**src/rtl/pc_unit_pkg.sv**
```systemverilog
// Shared encodings for the program-counter unit: next-PC select codes and
// the 2-bit control state encoding.
package pc_unit_pkg;

    // next-PC source select
    localparam logic [1:0] PC_SEL_SEQ = 2'b00;
    localparam logic [1:0] PC_SEL_BR  = 2'b01;
    localparam logic [1:0] PC_SEL_J   = 2'b10;
    localparam logic [1:0] PC_SEL_JR  = 2'b11;

    // control states
    localparam logic [1:0] ST_RUN  = 2'b00;
    localparam logic [1:0] ST_HALT = 2'b01;
    localparam logic [1:0] ST_TRAP = 2'b10;

endpackage : pc_unit_pkg

```
**src/rtl/pc_next_calc.sv**
```systemverilog
// Combinational next-PC generator: sequential, branch, jump and
// jump-register targets, plus a misalignment flag for jump-register.
module pc_next_calc
    import pc_unit_pkg::*;
#(
    parameter int WIDTH = 32
) (
    input  logic [WIDTH-1:0] pc,
    input  logic [1:0]       pc_sel,
    input  logic             branch_taken,
    input  logic [15:0]      branch_off,
    input  logic [25:0]      jump_index,
    input  logic [WIDTH-1:0] jr_target,
    output logic [WIDTH-1:0] pc_plus4,
    output logic [WIDTH-1:0] next_pc,
    output logic             misaligned
);

    logic [WIDTH-1:0] br_off_ext;
    logic [WIDTH-1:0] br_target;
    logic [WIDTH-1:0] j_target;

    // All arithmetic wraps modulo 2^WIDTH by truncation.
    assign pc_plus4   = pc + WIDTH'(4);
    // Word offset: sign-extend imm16 and scale by 4.
    assign br_off_ext = {{(WIDTH-18){branch_off[15]}}, branch_off, 2'b00};
    assign br_target  = pc_plus4 + br_off_ext;
    // J-type keeps the upper region bits of pc+4.
    assign j_target   = {pc_plus4[WIDTH-1:28], jump_index, 2'b00};

    // Select the next PC; only a register target can be misaligned.
    always_comb begin
        next_pc    = pc_plus4;
        misaligned = 1'b0;
        case (pc_sel)
            PC_SEL_SEQ: next_pc = pc_plus4;
            PC_SEL_BR:  next_pc = branch_taken ? br_target : pc_plus4;
            PC_SEL_J:   next_pc = j_target;
            PC_SEL_JR: begin
                next_pc    = jr_target;
                misaligned = |jr_target[1:0];
            end
            default:    next_pc = pc_plus4;
        endcase
    end

endmodule : pc_next_calc

```
**src/rtl/pc_unit.sv**
```systemverilog
// Program-counter unit: PC register, RUN/HALT/TRAP control, exception PC
// capture and a counter of PC updates performed while running.
module pc_unit
    import pc_unit_pkg::*;
#(
    parameter int          WIDTH        = 32,
    parameter logic [31:0] RESET_VECTOR = 32'h0000_0000,
    parameter logic [31:0] TRAP_VECTOR  = 32'h8000_0180,
    parameter int          CNT_W        = 32
) (
    input  logic             clk,
    input  logic             rst,
    input  logic             en,
    input  logic [1:0]       pc_sel,
    input  logic             branch_taken,
    input  logic [15:0]      branch_off,
    input  logic [25:0]      jump_index,
    input  logic [WIDTH-1:0] jr_target,
    input  logic             halt,
    input  logic             resume,
    output logic [WIDTH-1:0] pc,
    output logic [WIDTH-1:0] pc_plus4,
    output logic             pc_valid,
    output logic             trap,
    output logic [WIDTH-1:0] epc,
    output logic [CNT_W-1:0] upd_count
);

    localparam logic [WIDTH-1:0] RST_PC  = WIDTH'(RESET_VECTOR);
    localparam logic [WIDTH-1:0] TRAP_PC = WIDTH'(TRAP_VECTOR);

    logic [1:0]       state_q, state_d;
    logic [WIDTH-1:0] pc_q, pc_d;
    logic [WIDTH-1:0] epc_q, epc_d;
    logic [CNT_W-1:0] cnt_q, cnt_d;

    logic [WIDTH-1:0] next_pc;
    logic             misaligned;

    pc_next_calc #(
        .WIDTH (WIDTH)
    ) u_next (
        .pc           (pc_q),
        .pc_sel       (pc_sel),
        .branch_taken (branch_taken),
        .branch_off   (branch_off),
        .jump_index   (jump_index),
        .jr_target    (jr_target),
        .pc_plus4     (pc_plus4),
        .next_pc      (next_pc),
        .misaligned   (misaligned)
    );

    // Control FSM: in RUN, halt beats en; TRAP is a single-cycle detour.
    always_comb begin
        state_d = state_q;
        pc_d    = pc_q;
        epc_d   = epc_q;
        cnt_d   = cnt_q;
        case (state_q)
            ST_RUN: begin
                if (halt) begin
                    state_d = ST_HALT;
                end else if (en) begin
                    if (misaligned) begin
                        state_d = ST_TRAP;
                        pc_d    = TRAP_PC;
                        epc_d   = pc_q;
                    end else begin
                        pc_d  = next_pc;
                        cnt_d = cnt_q + CNT_W'(1);
                    end
                end
            end
            ST_TRAP: state_d = ST_RUN;
            ST_HALT: begin
                // A still-asserted halt keeps us parked even with resume.
                if (resume && !halt) state_d = ST_RUN;
            end
            default: state_d = ST_RUN;
        endcase
    end

    // State registers; synchronous reset overrides everything.
    always_ff @(posedge clk) begin
        if (rst) begin
            state_q <= ST_RUN;
            pc_q    <= RST_PC;
            epc_q   <= '0;
            cnt_q   <= '0;
        end else begin
            state_q <= state_d;
            pc_q    <= pc_d;
            epc_q   <= epc_d;
            cnt_q   <= cnt_d;
        end
    end

    assign pc        = pc_q;
    assign epc       = epc_q;
    assign upd_count = cnt_q;
    assign pc_valid  = (state_q == ST_RUN);
    assign trap      = (state_q == ST_TRAP);

endmodule : pc_unit

```
**config.mk**
```make
export PLATFORM = asap7
export DESIGN_NAME = pc_unit
export DESIGN_NICKNAME = d
export VERILOG_FILES = /design/src/rtl/pc_unit_pkg.sv /design/src/rtl/pc_next_calc.sv /design/src/rtl/pc_unit.sv
export SDC_FILE = /design/constraint.sdc
export NUM_CORES = 1
export LEC_CHECK = 0
export BUFFER_PORTS_ARGS = -buffer_cell BUFx2_ASAP7_75t_R
export CAP_MARGIN = 15
export CORE_MARGIN = 1
export CORE_UTILIZATION = 57
export CORNER = BC
export CTS_CLUSTER_DIAMETER = 8
export DETAILED_ROUTE_END_ITERATION = 8
export PLACE_DENSITY = 0.86
export SLEW_MARGIN = 20
export SYNTH_ARGS = -nofsm -noshare
export SYNTH_HDL_FRONTEND = slang
export SYNTH_HIERARCHICAL = 1
export SYNTH_MINIMUM_KEEP_SIZE = 0
export SYNTH_SLANG_ARGS = --single-unit
```
**constraint.sdc**
```tcl
# times in ps, capacitances in fF
create_clock -name clk -period 475 [get_ports clk]
set_input_delay 71.25 -clock clk [delete_from_list [all_inputs] [get_ports clk]]
set_output_delay 71.25 -clock clk [all_outputs]
set_load 0.5 [all_outputs]
```
Word level (Yosys, flattened, before mapping)
Cells that the tools add are included.

Bits in registers: 98. Input bits: 82. Output and inout bits: 130. Logic and storage cells: 35.

Bitwise gates (word level): 2. Add/sub/neg operators: 3. Reduce and logical (&&, ||, !) cells: 9. Eq/ne operators: 8. Mux-type cells: 9.

Operators by type and width (number): $pmux W32 S4 (1); $mux W32 (2); $add A32 B1 Y32 const B (1); $add A32 B3 Y32 const B (1); $add A32 B32 Y32 (1); $mux W2 (4); $reduce_and A4 Y1 (2); $eq A2 B2 Y1 const B (3); $reduce_and A3 Y1 (2); $eq A2 B1 Y1 const B (2); $logic_not A2 Y1 (2); $pmux W2 S2 (1); $ne A3 B2 Y1 const B (1); $ne A3 B3 Y1 const B (1); $ne A2 B2 Y1 const B (1); $not A1 Y1 (2); $reduce_or A2 Y1 (1); $logic_and A1 B1 Y1 (1); $logic_not A1 Y1 (1); $mux W1 (1).

Depth between registers and ports, before layout
Gate-level depths: netlist of run 1.

Depth after elaboration: 6. Gate-level depth with buffers: 20. Depth with buffers taken out: 19.

Hierarchy
Netlist of run 1, hierarchy kept.

By module, submodules not included: pc_next_calc (sequential area each 0.000 um^2, cells each 653, area an instance 70.903 um^2, instances 1); pc_unit (sequential area each 28.577 um^2, cells each 538, area an instance 65.668 um^2, instances 1).

Worst setup path after synthesis of run 1
No wires, ideal clock.

Path type: reg2reg. Start point: reg pc_q[2], in the netlist pc[2]. End point: reg pc_q[25], in the netlist pc[25]. Data arrival time: 397.2 ps. Setup slack: 62.8 ps. Cell stages (with the launch flop): 20. Path buffers: 1. Clock period less this slack: 412.2 ps. Data required time: 459.9 ps. Setup time: 15.1 ps. Cell sequence: DFFHQNx1 -> INVx1 -> BUFx6f -> XOR2x2 -> FAx1 -> INVx1 -> FAx1 -> INVx1 -> AND2x2 -> OA221x2 -> AO221x1 -> OA21x2 -> AO32x1 -> AO32x2 -> AO21x1 -> XNOR2x1 -> AND3x1 -> OR3x1 -> AND3x1 -> OA21x2.

Cells in the longest elaborated chain, start to end: 5.

Ends and longest elaborated chain: start, declared (line pc_unit.sv:33) `logic [WIDTH-1:0] pc_q, pc_d;`; start signal, assigned (line pc_unit.sv:93) `pc_q <= pc_d;`; $add A32 B3 Y32 (line pc_next_calc.sv:24) `assign pc_plus4 = pc + WIDTH'(4);`; named net pc_plus4[3] (line pc_unit.sv:22) `output logic [WIDTH-1:0] pc_plus4,`; $add A32 B32 Y32 (line pc_next_calc.sv:27) `assign br_target = pc_plus4 + br_off_ext;`; $mux W32 (line pc_next_calc.sv:37) `PC_SEL_BR: next_pc = branch_taken ? br_target : pc_plus4;`; $pmux W32 S4 (line pc_next_calc.sv:35) `case (pc_sel)`; named net next_pc[25] (line pc_unit.sv:37) `logic [WIDTH-1:0] next_pc;`; $mux W32 (line pc_unit.sv:65) `if (misaligned) begin`.

The timed path passes the listed nets, and every way through them passes these cells. A chain may end at the register's enable or synchronous reset.

Final worst setup path of run 1
Start point: reg pc_q[2], in the netlist pc[2]. End point: reg pc_q[25], in the netlist pc[25].

Cells in the longest elaborated chain, start to end: 5.

Ends and longest elaborated chain (line): $add A32 B3 Y32 (*) (pc_next_calc.sv:24); $add A32 B32 Y32 (pc_next_calc.sv:27); $mux W32 (pc_next_calc.sv:37); $pmux W32 S4 (*) (pc_next_calc.sv:35); named net next_pc[25] (pc_unit.sv:37); $mux W32 (*) (pc_unit.sv:65).

Mark *: on every way through the listed nets, which the timed path passes. The rest lies on a longest branch.

==> impl_metrics.tcl, run 1 <==
set metrics [dict create \
    status "completed" \
    overflow 0 \
    critPathKind "flop to flop" \
    period_minus_slack_ps 449 \
    die-height_um 17.5 \
    wirelength_um 3550 \
    seq_area_um2 28.6 \
    clock_latency_ps 54 \
    coreArea_um2 238 \
    leakagePower_nw 107 \
    drt_iter0_drc 383 \
    ctsHoldBuffers 0 \
    hp-class "primary input to flop" \
    grt_pass1_wl_um 5400 \
    via_per_inst 8.23 \
    worstSetupEndpointType "flop" \
    cts_resized 0 \
    antenna_cells 0 \
    layout_common_cells "BUFx2 (211), INVx1 (156), DFFHQNx1 (98)" \
    grt_max_degree 98 \
    timing.hold.ws_ps 24.3 \
    finalMaxSlewViolations 0 \
    io_buffer_count 211 \
    hpwl_um 2690 \
    peakVddDrop_mv 2.81 \
    fin_nets 1434 \
    rsz0062_at_grt "no" \
    fin_setup_tns_ps 0 \
    slew_headroom 0.433 \
    synth_seq_area_share 0.209 \
    postRouteAntennaNets 0 \
    cts_buffers 9 \
    hold_viol 0 \
    rows 57 \
    areaGrowthSynthToFinish_pct 12.2 \
    critical_path_arrival_ps 493 \
    die-area_um2 305 \
    htree_levels 3 \
    vias 12100 \
    worstPathRequired_ps 520 \
    powerDensity_nw_per_um2 5030 \
    ff2ff_path_depth 18 \
    cts_num_sinks 98 \
    max_freq_mhz 2230 \
    synth-seq-cells 98 \
    die_x_um 17.5 \
    cts_buffer_depth 2 \
    initial_core_util 0.575 \
    clk_pin_slew_worst_paths_ps 25 \
    final_common_cell "BUFx2" \
    drc_errors 0 \
    skew_ps 6.57 \
    path_max_fanout 11 \
    grt_pass1_vias 10800 \
    drive_above_1_share 0.448 \
    synth_warnings 33 \
    n_fill_cell 1269 \
    gp_congestion 0.616 \
    grtUsageTotal 0.135 \
    cts_setup_buffers 0 \
    postSynthAreaPerCell_um2 0.115 \
    detail_route.wl_per_cell_um 2.41 \
    synth_cells 1191 \
    fin_crit_sh 0.945 \
    ios 212 \
    cap_violations 0 \
    synthesis.nets 1275 \
    async_flop_share 0 \
    cp-start-kind "flop" \
    multi_input_area_um2 94.2 \
    firstDrtPassIters 7 \
    syn_area_um2 137 \
    ys_types 57 \
    cts_tree "done" \
    holdPathStages 2 \
    tightest_slew_ps 181 \
    setup_violations 0 \
    synth_ff_type "DFFHQNx1" \
    cts_root_buffer "BUFx4" \
]
synthesized netlist by cell type, types with 24 or more instances:
master      n  share of area
AO21x1     92          0.059
NOR2x1     24          0.015
DFFHQNx1   98           0.21
AND3x1     88          0.056
BUFx2      65          0.035
AND4x1     30          0.022
OA211x2    62          0.053
AND2x2     86          0.055
OR2x2      25          0.016
NAND2x1    54          0.035
XNOR2x2    61          0.072
OR3x1      36          0.023
INVx1     157          0.050
OA21x2     62          0.046
layout make-up:
type,instances,area share
multi-input cells,850,0.615
flip-flops and latches,98,0.187
repair buffers,228,0.114
inverters,163,0.0476
well taps,114,0.0217
clock inverters,7,0.00971
clock buffers,9,0.00600
worst paths after layout:
path	slack [ps]	endpoint	start
hold / removal	24	upd_count[27]	rst
setup / recovery	26	pc[25]	pc[2]
setup reg to reg	26	pc[25]	pc[2]
hold reg to reg	54	upd_count[1]	upd_count[1]
critical path, stage by stage, from the launching register on:
cell and delay [ps]:
DFFHQNx1 37, INVx1 29, XOR2x2 36, FAx1 26, INVx1 14, FAx1 26, INVx1 16, AND2x2 18
OA221x2 25, AO221x1 23, OA21x2 24, AO32x1 31, AO32x2 33, AO21x1 21, XNOR2x1 13, AND3x1 20
OR3x1 12, AND3x1 18, OA21x2 16
cell families (layout without fill, tap and decap cells):
| logic type | Yosys count | count (layout) | share of synthesized area |
|---|---|---|---|
| AO/OA/AOI/OAI | 332 | 332 | 0.282 |
| AND/OR/NAND/NOR | 433 | 433 | 0.307 |
| flip-flops | 98 | 98 | 0.209 |
| adder cells (fa/ha/maj) | 6 | 6 | 0.00683 |
| XOR/XNOR | 79 | 79 | 0.0933 |
| buffers and inverters | 243 | 407 | 0.101 |
through the flow:
step / std cells / cell area, um2 / utilization / power [mW] / setup slack, ps
global placement: 1451 / 150 / 0.632 / 0.576 / 34.7
floorplan: 1191 / 137 / - / 0.535 / 62.8
global route: 1469 / 153 / 0.644 / 0.786 / 15.0
CTS: 1467 / 153 / 0.642 / 0.765 / 28.9
finish: 1469 / 153 / 0.644 / 0.771 / 26.2
detailed placement: 1451 / 150 / 0.632 / 0.578 / 27.0
metal layers:
layer  GRT usage  wire (um)  vias to the layer above
M1             -          -                     4521
M2         0.312       1190                     6322
M4        0.0332        500                      166
M5        0.0341        132                        0
M3         0.277       1720                     1078
M6             0          0                        0
M7             0          0                        -
flip-flops by register name (all words and copies together), names as in the netlist:
register   flops
epc           32
state_q        2
upd_count     32
pc            32
where the power goes:
group	switching [mW]	leakage (nW)	internal (mW)
combinational	0.126	89.6	0.123
clock	0.137	1.51	0.0637
sequential	0.00247	16.1	0.319
total	0.265	107	0.506
No activity file was read; power rests on OpenSTA's default activity.
==> inputs of run 2 (changes only) <==
--- a/config.mk
+++ b/config.mk
@@ -8,11 +8,11 @@
 export BUFFER_PORTS_ARGS = -buffer_cell BUFx2_ASAP7_75t_R
 export CAP_MARGIN = 15
 export CORE_MARGIN = 1
-export CORE_UTILIZATION = 57
+export CORE_UTILIZATION = 46
 export CORNER = BC
 export CTS_CLUSTER_DIAMETER = 8
 export DETAILED_ROUTE_END_ITERATION = 8
-export PLACE_DENSITY = 0.86
+export PLACE_DENSITY = 0.73
 export SLEW_MARGIN = 20
 export SYNTH_ARGS = -nofsm -noshare
 export SYNTH_HDL_FRONTEND = slang
==> run 2 against run 1 <==
  * Sequential share of layout area is 0.062 points lower
  * Cell area is 0.33% higher
  * First-iteration DRC count is 2.1% lower
  * Routed wire length is 3.9% higher
  * Critical path type unchanged
  * Largest cell class unchanged
==> impl_metrics.tcl, run 2 (synthesis results as in run 1) <==
set metrics [dict create \
    hpwl_um 2770 \
    die-height_um 19.2 \
    path_buf_inv 3 \
    io_buffer_count 211 \
    critPathKind "flop to flop" \
    worstSetupEndpointType "flop" \
    postRouteAntennaNets 0 \
    coreArea_um2 292 \
    clock_latency_ps 51 \
    cts_buffer_depth 2 \
    reg2reg_from "pc[3]" \
    tightest_slew_ps 227 \
    worstPathRequired_ps 518 \
    antenna_cells 0 \
    grt_max_degree 89 \
    cp.depth 18 \
    stdcell_count 1481 \
    leakagePower_nw 108 \
    rrSetupSlack_ps 35 \
    ios 212 \
    cts_buffers 9 \
    cap_violations 0 \
    wirelength_um 3690 \
    slew_headroom 0.292 \
    grt_pass1_vias 10500 \
    final_util 0.526 \
    path_max_fanout 9 \
    final_common_cell "BUFx2" \
    areaGrowthSynthToFinish_pct 12.5 \
    critPathTopFamily "compound AO/OA/AOI/OAI gates" \
    drt_iter0_drc 375 \
    cp-start-kind "flop" \
    setup_violations 0 \
    fin_crit_sh 0.927 \
    hp-class "primary input to flop" \
    status "completed" \
    initial_core_util 0.468 \
    ctsHoldBuffers 0 \
    place_inst 1465 \
    htree_levels 3 \
    crit_start "pc[3]" \
    crit_end "pc[25]" \
    peakVddDrop_mv 2.32 \
    overflow 0 \
    rows 63 \
    cts_num_sinks 98 \
    detail_route.wl_per_cell_um 2.49 \
    finalMaxSlewViolations 0 \
    die_x_um 19.2 \
    ff2ff_path_depth 18 \
    grtUsageTotal 0.117 \
    clk_pin_slew_worst_paths_ps 23 \
    gp_congestion 0.591 \
    hold_viol 0 \
    crit_top_cell "INVx1" \
    cts_root_buffer "BUFx4" \
    timing.hold.ws_ps 24.8 \
    drc_errors 0 \
    firstDrtPassIters 4 \
    max_freq_mhz 2270 \
    cts_resized 0 \
    r2r_end "pc[25]" \
    drive_above_1_share 0.448 \
    powerDensity_nw_per_um2 5500 \
    cts_tree "done" \
    rsz0062_at_grt "no" \
    via_per_inst 8.04 \
    die-area_um2 370 \
    power.total_uw 846 \
    worstPathCellList "INVx1, XOR2x2, FAx1, INVx1, FAx1, INVx1, AND2x2, OA221x2, AO221x1, OA21x2, AO32x1, AO32x2, AO21x1, XNOR2x1, AND3x1, OR3x1, AND3x1, OA21x2" \
    grt_pass1_wl_um 5560 \
    slowest_delay_ps 37 \
    fin_nets 1434 \
    critical_path_arrival_ps 483 \
    skew_ps 4.20 \
    period_minus_slack_ps 440 \
    cp_slowest_cell "DFFHQNx1" \
    vias 11900 \
    cts_setup_buffers 0 \
    layout_common_cells "BUFx2 (212), INVx1 (156), DFFHQNx1 (98)" \
    fin_setup_tns_ps 0 \
]
run 2: cell types whose count changed in the layout (fill, tap and decap cells not counted), sizes merged:
cell / change
BUF: +6
INV: -4
CKINVDC: -2
run 2: how the worst min path moves through the flow:
stage	cells after the start	startpoint	end
2_1_floorplan	2	upd_count[1]	upd_count[1]
3_3_place_gp	2	upd_count[1]	upd_count[1]
3_5_place_dp	2	upd_count[1]	upd_count[1]
4_1_cts	2	rst	upd_count[27]
5_1_grt	2	rst	upd_count[27]
6_report	2	rst	upd_count[27]
run 2: worst register-to-register path, delay by kind of cell, from the launching register on:
family                   cells  stage delay (ps)
adder cells (fa/ha/maj)      2               52
AO/OA/AOI/OAI                7              177
flip-flops                   1               37
AND/OR/NAND/NOR              4               67
buffers and inverters        3               54
XOR/XNOR                     2               45
run 2: layer usage:
layer  track usage  up-vias  wire length [um]  share of wire
M6               0        0                 0              0
M2           0.278     6328              1380           0.38
M5          0.0278        0               135          0.037
M3           0.228      896              1700           0.46
M4          0.0380      157               470           0.13
M1               -     4520                 -              -
M7               0        -                 0              0
run 2: area by class of cell:
cell class / instances / area (um2)
clock buffers: 15 / 2.77
clock inverters: 1 / 0.321
fillers: 1632 / 138
inverters: 163 / 7.29
multi-input cells: 850 / 94.2
flip-flops and latches: 98 / 28.6
well taps: 126 / 3.67
repair buffers: 228 / 16.9
run 2: per-stage QoR:
step / cell area [um2] / worst slack (ps)
after CTS: 154 / 39.0
after detailed placement: 151 / 31.4
after global routing: 154 / 26.2
after global placement: 151 / 34.9
after floorplan: 137 / 62.8
final: 154 / 34.5
run 2: report_power, final:
part	switching, mW	internal, mW	total [mW]
sequential	0.00246	0.319	0.321
clock	0.115	0.162	0.277
combinational	0.126	0.122	0.248
total	0.243	0.603	0.846
==> inputs of run 3 (changes only) <==
--- a/config.mk
+++ b/config.mk
@@ -7,7 +7,8 @@
 export LEC_CHECK = 0
 export BUFFER_PORTS_ARGS = -buffer_cell BUFx2_ASAP7_75t_R
 export CAP_MARGIN = 15
-export CORE_MARGIN = 1
+export CORE_ASPECT_RATIO = 1.2
+export CORE_MARGIN = 1.2
 export CORE_UTILIZATION = 46
 export CORNER = BC
 export CTS_CLUSTER_DIAMETER = 8
==> run 3 against run 2 <==
  * Non-clock buffer count grew 4
  * Largest cell class unchanged
  * Worst setup slack gained 1.7 ps
  * Clock-buffer cell count shrank 4
  * Clock skew grew 1.6 ps
  * Total power shrank 12%
  * Register-to-register slack gained 2 ps
  * Die area grew 4.3%
==> impl_metrics.tcl, run 3 (synthesis results as in run 1) <==
set metrics [dict create \
    cap_violations 0 \
    leakagePower_nw 107 \
    worstPathCellList "INVx1, BUFx3, AND4x2, BUFx3, AND4x1, XNOR2x2, AO21x1, OA22x2, AO32x1, AO32x2, AO21x1, XNOR2x1, AND3x1, OR3x1, AND3x1, OA21x2" \
    die-area_um2 386 \
    clk_pin_slew_worst_paths_ps 25 \
    htree_levels 3 \
    via_per_inst 8.02 \
    slew_headroom 0.293 \
    power_switching_uw 244 \
    gp_congestion 0.621 \
    clock_latency_ps 52 \
    postRouteAntennaNets 0 \
    ios 212 \
    stdcell_count 1497 \
    antenna_cells 0 \
    rows 69 \
    ff2ff_path_depth 16 \
    cts_root_buffer "BUFx4" \
    ctsHoldBuffers 0 \
    tightest_slew_ps 226 \
    skew_ps 5.83 \
    r2r_end "pc[25]" \
    drc_errors 0 \
    holdPathStages 2 \
    die-height_um 21.3 \
    cts_tree "done" \
    finalMaxSlewViolations 0 \
    cts_setup_buffers 0 \
    grtUsageTotal 0.113 \
    cp-start-kind "flop" \
    max_freq_mhz 2280 \
    critPathKind "flop to flop" \
    cts_buffer_depth 2 \
    areaGrowthSynthToFinish_pct 12.0 \
    cts_resized 0 \
    grt_max_degree 85 \
    final_common_cell "BUFx2" \
    initial_core_util 0.468 \
    intPower_uw 503 \
    die_x_um 18.1 \
    seqPwrFrac 0.431 \
    cts_num_sinks 98 \
    powerDensity_nw_per_um2 4880 \
    switching_share 0.326 \
    rsz0062_at_grt "no" \
    grt_pass1_wl_um 5640 \
    min-delay-start "rst" \
    worstPathRequired_ps 519 \
    fin_crit_sh 0.924 \
    path_max_fanout 20 \
    rrSetupSlack_ps 36 \
    drt_iter0_drc 387 \
    p_comb_frac 0.333 \
    clkPwrFrac 0.237 \
    layout_common_cells "BUFx2 (212), INVx1 (156), DFFHQNx1 (98)" \
    slowest_delay_ps 44 \
    wirelength_um 3750 \
    fin_nets 1438 \
    io_buffer_count 211 \
    firstDrtPassIters 4 \
    peakVddDrop_mv 2.56 \
    place_inst 1481 \
    detail_route.wl_per_cell_um 2.51 \
    hpwl_um 2850 \
    worstSetupEndpointType "flop" \
    coreArea_um2 292 \
    hold_viol 0 \
    vias 12000 \
    period_minus_slack_ps 439 \
    cts_buffers 9 \
    grt_pass1_vias 10700 \
    status "completed" \
    hp-class "primary input to flop" \
    setup_violations 0 \
    cp_slowest_cell "AND4x2" \
    overflow 0 \
    drive_above_1_share 0.450 \
    min_to "upd_count[27]" \
    fin_setup_tns_ps 0 \
    critical_path_arrival_ps 483 \
    reg2reg_from "pc[2]" \
]
==> run 3: how the worst max path moves through the flow <==
stage	startpoint	end	depth (start not counted)	slack, ps
finish	pc[2]	pc[25]	16	36
global route	pc[3]	pc[25]	18	26
CTS	pc[2]	pc[25]	16	39
detailed placement	branch_off[0]	pc[25]	18	33
global placement	branch_off[0]	pc[25]	18	36
floorplan	pc[2]	pc[25]	19	63
==> run 3: per-stage QoR <==
| stage | power (mW) | hold slack (ps) | util | area, um2 | setup WS, ps |
|---|---|---|---|---|---|
| floorplan | 0.535 | 49.3 | - | 137 | 62.8 |
| global placement | 0.580 | 50.9 | 0.519 | 151 | 35.9 |
| detailed placement | 0.581 | 50.9 | 0.519 | 151 | 32.9 |
| CTS | 0.747 | 23.4 | 0.524 | 153 | 39.0 |
| global route | 0.765 | 23.0 | 0.524 | 153 | 25.7 |
| finish | 0.747 | 25.6 | 0.524 | 153 | 36.2 |
==> run 3: power by group through the flow <==
stage	Clock [mW]	Sequential, mW	Combinational, mW
detailed placement	0	0.334	0.246
global route	0.186	0.322	0.257
global placement	0	0.334	0.245
CTS	0.178	0.321	0.247
floorplan	0	0.334	0.201
finish	0.177	0.322	0.249
==> run 3: routing by layer <==
metal	wire (um)	GRT usage	up-vias	share of wire
M1	-	-	4527	-
M2	1340	0.255	6425	0.36
M3	1850	0.231	891	0.49
M4	429	0.0297	161	0.11
M5	140	0.0293	2	0.037
M6	0	0	0	0
M7	0	0	-	0
==> run 3: cell type report <==
cell class                      instances  area [um2]
Fill cell                            1600         139
Clock inverter                          5       0.467
Timing Repair Buffer                  232        17.3
Tap cell                              138        4.02
Sequential cell                        98        28.6
Clock buffer                           11        1.11
Multi-Input combinational cell        850        94.2
Inverter                              163        7.29
==> run 3: worst max-delay path, delay by kind of cell (launching register included) <==
kind / cells / cell delay [ps]
AO/OA/AOI/OAI: 6 / 134
AND/OR/NAND/NOR: 5 / 131
buffers and inverters: 3 / 78
XOR/XNOR: 2 / 46
flip-flops: 1 / 37
